File: src/rtl/gray_arb_pkg.sv
// Shared types and constants for the Gray-encoder arbiter.
package gray_arb_pkg;

    // Result-register occupancy.
    typedef enum logic {
        ST_EMPTY = 1'b0,
        ST_FULL  = 1'b1
    } state_e;

    localparam int unsigned GrayWidth = 4;
    localparam int unsigned NumReqMax = 8;

endpackage

File: src/rtl/bin2gray.sv
// Purely combinational binary-to-Gray converter.
module bin2gray #(
    parameter int unsigned Width = 4
) (
    input  logic [Width-1:0] i_bin,
    output logic [Width-1:0] o_gray
);

    // Each Gray bit is the XOR of adjacent binary bits.
    assign o_gray = i_bin ^ (i_bin >> 1);

endmodule

File: src/rtl/gray_enc_arbiter.sv
// Round-robin arbiter that lets NumReq requesters share one binary-to-Gray
// encoder, with a single-entry result register that supports one result per
// cycle when the consumer keeps up.
module gray_enc_arbiter
    import gray_arb_pkg::*;
#(
    parameter  int unsigned NumReq  = 4,
    localparam int unsigned IdWidth = $clog2(NumReq)
) (
    input  logic                          clk_i,
    input  logic                          rst_i,
    input  logic [NumReq-1:0]             req_valid_i,
    input  logic [NumReq*GrayWidth-1:0]   req_bin_i,
    output logic [NumReq-1:0]             req_ready_o,
    output logic                          gray_valid_o,
    output logic [GrayWidth-1:0]          gray_o,
    output logic [IdWidth-1:0]            gray_id_o,
    input  logic                          gray_ready_i
);

    if (NumReq < 2 || NumReq > NumReqMax) begin : g_bad_num_req
        $error("gray_enc_arbiter: NumReq out of range");
    end

    state_e               r_state;
    state_e               w_state_next;
    logic [IdWidth-1:0]   r_prio;
    logic [IdWidth-1:0]   w_prio_next;
    logic [GrayWidth-1:0] r_gray;
    logic [IdWidth-1:0]   r_id;

    logic                 w_free;
    logic                 w_hit;
    logic                 w_grant;
    logic [IdWidth-1:0]   w_gnt_id;
    logic [GrayWidth-1:0] w_bin;
    logic [GrayWidth-1:0] w_gray;

    // Slot is free when empty, or when the held result is consumed this cycle.
    assign w_free  = (r_state == ST_EMPTY) || gray_ready_i;
    // Reset gating keeps grants off while rst_i is high, even though the
    // state already reads empty.
    assign w_grant = w_free && w_hit && !rst_i;

    // Round-robin search from r_prio upward, wrapping modulo NumReq.
    always_comb begin
        int unsigned        idx;
        logic [IdWidth-1:0] cand;
        w_hit    = 1'b0;
        w_gnt_id = '0;
        idx      = 0;
        cand     = '0;
        for (int unsigned i = 0; i < NumReq; i++) begin
            idx  = (32'(r_prio) + i) % NumReq;
            cand = IdWidth'(idx);
            if (!w_hit && req_valid_i[cand]) begin
                w_hit    = 1'b1;
                w_gnt_id = cand;
            end
        end
    end

    // One-hot grant vector and granted-operand mux.
    always_comb begin
        req_ready_o = '0;
        w_bin       = '0;
        for (int unsigned k = 0; k < NumReq; k++) begin
            if (w_gnt_id == IdWidth'(k)) begin
                req_ready_o[k] = w_grant;
                w_bin          = req_bin_i[k*GrayWidth +: GrayWidth];
            end
        end
    end

    bin2gray #(
        .Width (GrayWidth)
    ) u_bin2gray (
        .i_bin  (w_bin),
        .o_gray (w_gray)
    );

    // Next-state and next-priority decode.
    always_comb begin
        w_state_next = r_state;
        w_prio_next  = r_prio;
        if (w_grant) begin
            w_prio_next = (w_gnt_id == IdWidth'(NumReq - 1)) ? '0 : w_gnt_id + 1'b1;
        end
        unique case (r_state)
            ST_EMPTY: if (w_grant) w_state_next = ST_FULL;
            ST_FULL:  if (gray_ready_i) w_state_next = w_grant ? ST_FULL : ST_EMPTY;
            default:  w_state_next = ST_EMPTY;
        endcase
    end

    // State, priority and result registers; result loads only on a grant.
    always_ff @(posedge clk_i or posedge rst_i) begin
        if (rst_i) begin
            r_state <= ST_EMPTY;
            r_prio  <= '0;
            r_gray  <= '0;
            r_id    <= '0;
        end else begin
            r_state <= w_state_next;
            r_prio  <= w_prio_next;
            if (w_grant) begin
                r_gray <= w_gray;
                r_id   <= w_gnt_id;
            end
        end
    end

    assign gray_valid_o = (r_state == ST_FULL);
    assign gray_o       = r_gray;
    assign gray_id_o    = r_id;

endmodule
File: config.mk
export PLATFORM = asap7
export DESIGN_NAME = gray_enc_arbiter
export DESIGN_NICKNAME = d
export VERILOG_FILES = /design/src/rtl/gray_arb_pkg.sv /design/src/rtl/bin2gray.sv /design/src/rtl/gray_enc_arbiter.sv
export SDC_FILE = /design/constraint.sdc
export NUM_CORES = 1
export LEC_CHECK = 0
export ABC_CLOCK_PERIOD_IN_PS = 630
export BUFFER_PORTS_ARGS = -buffer_cell BUFx2_ASAP7_75t_R
export CAP_MARGIN = 40
export CORE_ASPECT_RATIO = 1.2
export CORE_MARGIN = 1
export CORE_UTILIZATION = 40
export CORNER = TC
export CTS_BUF_LIST = BUFx8_ASAP7_75t_R
export DETAILED_ROUTE_END_ITERATION = 6
export GPL_TIMING_DRIVEN = 0
export PLACE_DENSITY = 0.7
export SLEW_MARGIN = 20
export SYNTH_ARGS = -nofsm -noshare
export SYNTH_HDL_FRONTEND = slang
export SYNTH_SLANG_ARGS = --single-unit
File: constraint.sdc
# times in ps, capacitances in fF
create_clock -name clk_i -period 630 [get_ports clk_i]
set_input_delay 157.5 -clock clk_i [delete_from_list [all_inputs] [get_ports clk_i]]
set_output_delay 157.5 -clock clk_i [all_outputs]
set_load 2 [all_outputs]
==> results.yml, run 1 <==
worst_setup_path:
  crit_fanout: 10
  worstReg2RegStart: "r_prio[0]"
  slowest_delay_ps: 38
  reg2reg_depth: 7
  startpoint: "req_valid_i[1]"
  critical_path_class: "input pin to primary output"
  cp-start-kind: "input pin"
  r2r_end: "gray_o[1]"
  cp-endpoint: "req_ready_o[1]"
  path_cells: "BUFx2 > INVx3 > OA211x2 > BUFx6f > OAI21x1 > BUFx6f > AND3x1 > BUFx2"
  reg2reg_setup_slack_ps: 318
  worstPathRequired_ps: 473
  worstSetupEndpointType: "primary output"
  slowest_stage: "OAI21x1"
  worstPathArrival_ps: 370
timing:
  fin_crit_ps: 527.4
  maxSlewViolCount: 0
  rsz0062_at_grt: "false"
  relSlewSlack_pct: 70.73
  fin_worst_skew_ps: 0.9732
  setup_tns_ps: 0
  setup_viol: 0
  fmax_ghz: 1.896
  fin_crit_sh_pct: 83.71
  worst_pin_slew_ps: 93.66
  hold_viol_final: 0
finish:
  n_antenna_cell: 0
  syn_to_final_growth_pct: 36.24
  multi_input_area_um2: 8.121
  mostFrequentLayoutCell: "BUFx2"
  finish.utilization_pct: 57.45
  drive_above_1_share_pct: 52.14
  seq_area_um2: 3.412
  fillers: 175
  final_cell_mix: "BUFx2, INVx1, OA211x2, AO21x1"
  layout.nets: 164
cts:
  clk_latency_ps: 42
  cts_buffers: 3
  postCtsHoldBufs: 0
  cts_buffer_depth: 2
  cts_tree: "built"
  clk_pin_slew_ps: 10
  h-tree-depth: 1
  cts_sinks: 9
  cts-resized-gates: 0
  cts_setup_buffers: 0
  cts_root_buf: "BUFx8"
route:
  drt_iter0_drc: 30
  wl_per_cell_um: 1.348
  via_count: 1041
  ant_nets: 0
  wirelength_um: 248
  first_pass_iters: 2
  drcViolationCount: 0
  via_per_inst: 5.658
run:
  cap_violations: 0
hold_path:
  hold_class: "register to register"
  whs_path_depth: 1
synth:
  ys_warn_count: 1
  ys_types: 26
  synth-seq-area-share_pct: 26.83
  avgSynthCellArea_um2: 0.1338
  synth_area_um2: 12.71
  synthCells: 95
  ys_ff_latch: 9
global_route:
  gr-total-overflow: 0
  grt_pass1_vias: 1036
  track_usage_pct: 5.438
  grt_pass1_wl_um: 405
  grt_max_degree: 11
power:
  peakVddDrop_mv: 3.161
  p_leak_nw: 11.70
  powerDensity_nw_per_um2: 7199
die:
  ioPinCount: 34
  start_util_pct: 42.17
  dieArea_um2: 58.42
  fp-row-count: 22
  core_um2: 30.15
  die_h_um: 8.175
  fp.dieW_um: 7.146
placement:
  dp_hpwl_um: 214.5
  io_buffer_count: 33
  place_congestion: 0.4954
outcome:
  outcome: "finished clean"
final cells by class:
type | instances | area share [%]
Buffer | 4 | 2.609
Clock buffer | 3 | 3.030
Clock inverter | 1 | 0.2525
Inverter | 15 | 3.956
Multi-Input combinational cell | 66 | 46.89
Sequential cell | 9 | 19.70
Tap cell | 44 | 7.407
Tie cell | 9 | 2.273
Timing Repair Buffer | 33 | 13.89
worst max-delay path: cells and delay by family:
family / cells / cell delay [ps]
buffers and inverters: 5 / 107
AOI/OAI and AO/OA: 2 / 75
and+or+nand+nor: 1 / 26
Yosys cell counts:
| master | number | share of area [%] |
|---|---|---|
| OR4x2 | 1 | 0.92 |
| XNOR2x2 | 1 | 1.3 |
| AOI21x1 | 4 | 3.7 |
| AOI211x1 | 2 | 2.8 |
| AND2x2 | 2 | 1.4 |
| OA211x2 | 13 | 12 |
| OAI21x1 | 3 | 2.8 |
| AO21x1 | 10 | 6.9 |
| TIEHIx1 | 1 | 0.34 |
| BUFx3 | 1 | 0.69 |
| NAND2x1 | 6 | 4.1 |
| OA21x2 | 2 | 1.6 |
| XOR2x2 | 6 | 7.6 |
| OR3x1 | 3 | 2.1 |
| INVx3 | 1 | 0.57 |
| AO221x2 | 1 | 1.3 |
| AO221x1 | 1 | 1.1 |
| AO211x2 | 3 | 5.5 |
| INVx1 | 14 | 4.8 |
| AND3x1 | 1 | 0.69 |
| BUFx2 | 1 | 0.57 |
| BUFx6f | 2 | 2.3 |
| AOI22x1 | 1 | 1.1 |
| NOR2x1 | 3 | 2.1 |
| DFFASRHQNx1 | 9 | 27 |
| OA31x2 | 3 | 5.2 |
logic make-up (layout without fill, tap and decap cells):
group | count (synthesis) | after routing | share of synthesized area [%]
flops | 9 | 9 | 26.83
buf+inv | 19 | 56 | 8.945
compound gates | 43 | 43 | 43.81
other cells | 1 | 9 | 0.3440
xor+xnor | 7 | 7 | 8.830
simple gates | 16 | 16 | 11.24
metrics by stage:
stage                     hold slack (ps)  area, µm²  worst slack [ps]  std cells  total power [mW]
after floorplan                     55.12      13.06             155.9        103           0.08786
after CTS                           57.27      17.32             103.8        184            0.1254
after detailed placement            57.31      16.75             103.9        180            0.1028
final                               56.47      17.32             102.6        184            0.1247
after global routing                59.51      17.32             95.64        184            0.1294
after global placement              56.88      16.75             106.2        180            0.1016
sequential cells by signal, summed over array words and instances, names as in the netlist:
| register | cells |
|---|---|
| r_prio | 2 |
| gray_valid_o | 1 |
| gray_o | 4 |
| gray_id_o | 2 |
power by group:
group	internal (mW)	total [mW]	switching (mW)
clock network	0.0163	0.0226	0.00626
logic	0.0365	0.0705	0.0340
registers	0.0261	0.0316	0.00547
layer usage:
metal / GRT usage (%) / up-vias / routed length, µm
M1: - / 420 / -
M2: 9.856 / 541 / 85
M3: 10.97 / 62 / 119
M4: 1.880 / 18 / 24
M5: 3.937 / 0 / 19
M6: 0 / 0 / 0
M7: 0 / - / 0
how the worst min path moves through the flow:
stage,to,from,slack (ps)
floorplan,gray_id_o[0],gray_id_o[0],55
global placement,gray_id_o[0],gray_id_o[0],57
detailed placement,gray_id_o[0],gray_id_o[0],57
CTS,gray_id_o[0],gray_id_o[0],57
global route,gray_id_o[0],gray_id_o[0],60
finish,gray_id_o[0],gray_id_o[0],56
Note: power is estimated with default switching activity, not from simulation.
==> run 2, diff against run 1 <==
Settings changed: ABC_AREA from default to 1, ABC_CLOCK_PERIOD_IN_PS 630 to 435.
Clock period 630 ps to 435 ps, I/O delays scaled along.
==> run 2 against run 1 <==
Effect of this change:
- the run now ends with negative setup slack unresolved
- sequential share of layout area shrank 4.9 points
- routed wire length grew 23%
- setup slack worse by 120 ps
- design area up 33%
- first-iteration DRC count decreased by 80%
- critical path type is now register to primary output
- highest routed layer unchanged
==> results.yml, run 2 <==
route:
  wirelength_um: 304
  ant_nets: 0
  drt_iter0_drc: 6
  first_pass_iters: 2
  m3_wirelength_um: 156
  wl_per_cell_um: 1.202
  drcViolationCount: 0
  via_count: 1266
  route.top_layer_used: "M5"
  via_per_inst: 5.004
  routed-wl-m4_um: 26
  wl_m2_um: 106
cts:
  cts_sinks: 9
  cts_root_buf: "BUFx8"
  cts_buffers: 3
  clk_latency_ps: 42
  cts_tree: "built"
  cts_buffer_depth: 2
  h-tree-depth: 1
  clk_pin_slew_ps: 11
  postCtsHoldBufs: 0
hold_path:
  min_to: "gray_id_o[0]"
  whs_path_depth: 1
  hold_class: "register to register"
  min-delay-start: "gray_id_o[0]"
placement:
  dp_hpwl_um: 249.5
  place_congestion: 0.4857
  io_buffer_count: 33
outcome:
  outcome: "complete, but fails checks"
  violations: "negative setup slack"
timing:
  relSlewSlack_pct: 74.56
  fin_crit_ps: 453.7
  fin_worst_skew_ps: 0.7919
  fin_crit_sh_pct: 104.3
  setup_tns_ps: -63.68
  maxSlewViolCount: 0
  hold_viol_final: 0
  fmax_ghz: 2.204
  setup_ws_ps: -18.74
  worst_pin_slew_ps: 81.42
  rsz0062_at_grt: "true"
  setup_viol: 4
worst_setup_path:
  reg2reg_depth: 13
  startpoint: "r_prio[0]"
  worstPathRequired_ps: 326
  reg2reg_setup_slack_ps: 41
  r2r_end: "gray_o[0]"
  worstReg2RegStart: "r_prio[0]"
  crit_fanout: 8
  cp-start-kind: "register"
  worstPathArrival_ps: 345
  critical_path_class: "register to primary output"
  worstSetupEndpointType: "primary output"
finish:
  drive_above_1_share_pct: 38.92
  syn_to_final_growth_pct: 38.11
  fillers: 229
  mostFrequentLayoutCell: "BUFx2"
  largest_register_ffs: 4
  seq_area_um2: 3.412
  layout.nets: 227
  multi_input_area_um2: 11.46
  n_antenna_cell: 0
  final_cell_mix: "BUFx2, NOR2x1, INVx1, BUFx3, NAND2x1"
synth:
  synth_area_um2: 16.68
  yosys_most_used_dff: "DFFASRHQNx1"
  synth_top_area_share_pct: 20.45
  synthCells: 142
  avgSynthCellArea_um2: 0.1175
  synth_most_common_cell: "NOR2x1"
  synth-seq-area-share_pct: 20.45
  yosysTopAreaCell: "DFFASRHQNx1"
  ys_async_sr_fraction_pct: 100.0
  synthXorXnorAreaFrac_pct: 6.031
  ys_warn_count: 1
  synth_comb_area_leader: "simple AND/OR/NAND/NOR gates"
  ys_ff_latch: 9
  synthSimpleGateAreaFrac_pct: 45.63
  ys_types: 27
  synth-compound-area-share_pct: 16.61
  yosys-top-cells-area: "DFFASRHQNx1, NOR2x1, NAND2x1, OAI21x1, INVx1"
  synth_adder_area_share_pct: 0
  ys_top_cells_by_count: "NOR2x1, INVx1, NAND2x1, DFFASRHQNx1, OAI21x1"
global_route:
  track_usage_pct: 5.748
  grt_pass1_wl_um: 532
  grt_max_degree: 11
  gr-total-overflow: 0
  grt_pass1_vias: 1316
die:
  core_um2: 39.37
  start_util_pct: 42.37
  fp.dieW_um: 7.894
  fp-row-count: 25
  ioPinCount: 34
  die_h_um: 9.073
  dieArea_um2: 71.62
run:
  cap_violations: 0
## run 2: cell types whose count changed after synthesis, sizes merged, moves of 5 or more
cell	previous run	this run
OA211	13	0
NAND2	6	23
AO21	10	5
INV	15	24
NOR2	3	34
OAI21	3	9
## run 2: final cells by class
| type | count | share of cell area, % |
|---|---|---|
| Clock buffer | 3 | 2.278 |
| Tap cell | 50 | 6.329 |
| Buffer | 4 | 3.418 |
| Multi-Input combinational cell | 104 | 49.75 |
| Timing Repair Buffer | 49 | 16.65 |
| Inverter | 24 | 4.873 |
| Clock inverter | 1 | 0.1899 |
| Sequential cell | 9 | 14.81 |
| Tie cell | 9 | 1.709 |
## run 2: critical path, stage by stage (launching register included)
cell and delay, ps:
DFFASRHQNx1 64, BUFx3 27, INVx4 14, NAND2x1 16, NAND2x2 17, NOR2x1 18, INVx1 17, OA21x2 26
OA21x2 32, BUFx6f 22, AND3x1 25, BUFx2 22
## run 2: routing by layer
layer  global-route usage [%]  vias up
M1                          -      545
M2                      11.80      643
M3                      11.95       59
M4                      1.863       19
M5                      2.225        0
M6                          0        0
M7                          0        -
## run 2: cells by family after synthesis
kind of cell,after synthesis
DFF,9
AOI/OAI and AO/OA,25
xor gates and xnor gates,6
and+or+nand+nor,73
buffers and inverters,28
other,1
## run 2: through the flow
step	instance area, µm²	hold WS (ps)	worst slack, ps	instances	util (%)
global placement	20.89	58.23	-26.67	233	53.07
global route	23.04	59.21	-26.44	253	58.52
floorplan	17.03	56.04	27.89	150	-
finish	23.04	57.59	-18.74	253	58.52
CTS	22.67	58.53	-17.23	249	57.59
detailed placement	20.89	58.58	-25.69	233	53.07
## run 2: worst max-delay path by stage
stage	end	cells after the start
global route	req_ready_o[2]	10
detailed placement	req_ready_o[1]	10
finish	req_ready_o[1]	11
CTS	req_ready_o[1]	11
floorplan	req_ready_o[0]	8
global placement	req_ready_o[1]	10
## run 2: timing repair
action / 4_1_cts / 5_1_grt
resized for setup: 9 / 1
hold endpoints to repair: 0 / 0
pin swaps: 5 / 5
setup buffers: 12 / 4
setup endpoints to repair: 4 / 4
gates cloned: 0 / 0
Power of run 2 is not shown: default switching activity piles up to over one toggle a cycle in this logic, so the estimate is an artifact.
==> run 3, diff against run 2 <==
Settings changed: HOLD_SLACK_MARGIN from default to 15.0, RECOVER_POWER from default to 100.
==> run 3 against run 2 <==
Effect of this change:
- the run still ends with negative setup slack unresolved
- critical path depth stayed put
- non-clock buffer count unchanged
- global-route usage is the same
- worst hold slack stayed put
- utilization is 0.11 points lower
- register-to-register slack worse by 10 ps
- clock skew stayed put
- cell count unchanged
- routed wire length unchanged
==> results.yml, run 3 (synthesis results as in run 2) <==
die:
  ioPinCount: 34
  fp-row-count: 25
  fp.dieW_um: 7.894
  die_h_um: 9.073
  core_um2: 39.37
  dieArea_um2: 71.62
  start_util_pct: 42.37
timing:
  maxSlewViolCount: 0
  hold_viol_final: 0
  holdWs_ps: 57.59
  worst_pin_slew_ps: 81.43
  fmax_ghz: 2.206
  fin_crit_sh_pct: 104.2
  fin_crit_ps: 453.2
  rsz0062_at_grt: "true"
  setup_ws_ps: -18.22
  relSlewSlack_pct: 74.55
  setup_viol: 4
  fin_worst_skew_ps: 0.7919
global_route:
  gr-total-overflow: 0
  grt_pass1_wl_um: 532
  grt_max_degree: 11
  track_usage_pct: 5.748
  grt_pass1_vias: 1316
cts:
  cts_buffers: 3
  clk_pin_slew_ps: 11
  postCtsHoldBufs: 0
  cts_sinks: 9
  clk_latency_ps: 42
  h-tree-depth: 1
  cts_tree: "built"
  cts_root_buf: "BUFx8"
  cts_buffer_depth: 2
route:
  via_count: 1266
  first_pass_iters: 2
  drcViolationCount: 0
  wl_per_cell_um: 1.202
  wirelength_um: 304
  ant_nets: 0
  via_per_inst: 5.004
  drt_iter0_drc: 6
worst_setup_path:
  worstPathRequired_ps: 326
  reg2reg_setup_slack_ps: 31
  worstPathArrival_ps: 344
  worstSetupEndpointType: "primary output"
  critical_path_class: "register to primary output"
  crit_fanout: 8
  cp-start-kind: "register"
finish:
  drive_above_1_share_pct: 38.92
  final_cell_mix: "BUFx2, NOR2x1, INVx1, NAND2x1, BUFx3"
  mostFrequentLayoutCell: "BUFx2"
  layout.nets: 227
  largest_register_ffs: 4
  seq_area_um2: 3.412
  finish.utilization_pct: 58.41
  n_antenna_cell: 0
  fillers: 225
  syn_to_final_growth_pct: 37.85
  multi_input_area_um2: 11.46
placement:
  io_buffer_count: 33
  dp_slack_ps: -25.69
  place_congestion: 0.4857
  dp_hpwl_um: 249.5
outcome:
  violations: "negative setup slack"
  outcome: "complete, but fails checks"
hold_path:
  hold_class: "register to register"
run:
  cap_violations: 0
[run 3: path summary, 6_finish.rpt]
path,startpoint,end,depth (start not counted)
min in group asynchronous,rst_i,gray_o[0],2
min reg2reg,gray_id_o[0],gray_id_o[0],1
min,gray_id_o[0],gray_id_o[0],1
max reg2reg,r_prio[0],gray_o[0],13
max,r_prio[0],req_ready_o[1],11
max in group asynchronous,rst_i,gray_valid_o,2
[run 3: layer usage]
| metal | GRT usage [%] | wire length [µm] |
|---|---|---|
| M3 | 11.95 | 156 |
| M5 | 2.225 | 14 |
| M6 | 0 | 0 |
| M4 | 1.863 | 26 |
| M2 | 11.80 | 106 |
| M7 | 0 | 0 |
[run 3: metrics by stage]
step,TNS [ps],std cells,cell area [µm²]
floorplan,0,150,17.03
global placement,-68.79,233,20.89
detailed placement,-70.72,233,20.89
CTS,-56.68,249,22.67
global route,-98.10,253,22.99
finish,-65.28,253,22.99
[run 3: area by class of cell]
type,instances,area share (%)
buffer,4,3.424
clock buffer,3,2.283
clock inverter,1,0.1902
inverter,24,4.883
multi-input combinational,104,49.84
sequential,9,14.84
tap,50,6.341
tie,9,1.712
timing repair buffer,49,16.49
[run 3: repair_timing]
| item | 4_1_cts | 5_1_grt |
|---|---|---|
| resized for setup | 9 | 1 |
| pin swaps | 5 | 5 |
| endpoints found under the setup margin | 4 | 4 |
| setup buffers | 12 | 4 |
[run 3: critical path, stage by stage (launching register included)]
cell         delay, ps
DFFASRHQNx1         64
BUFx3               27
INVx4               14
NAND2x1             16
NAND2x2             17
NOR2x1              18
INVx1               17
OA21x2              26
OA21x2              32
BUFx6f              22
AND3x1              25
BUFx2               22
Power of run 3 is left out for the same reason.
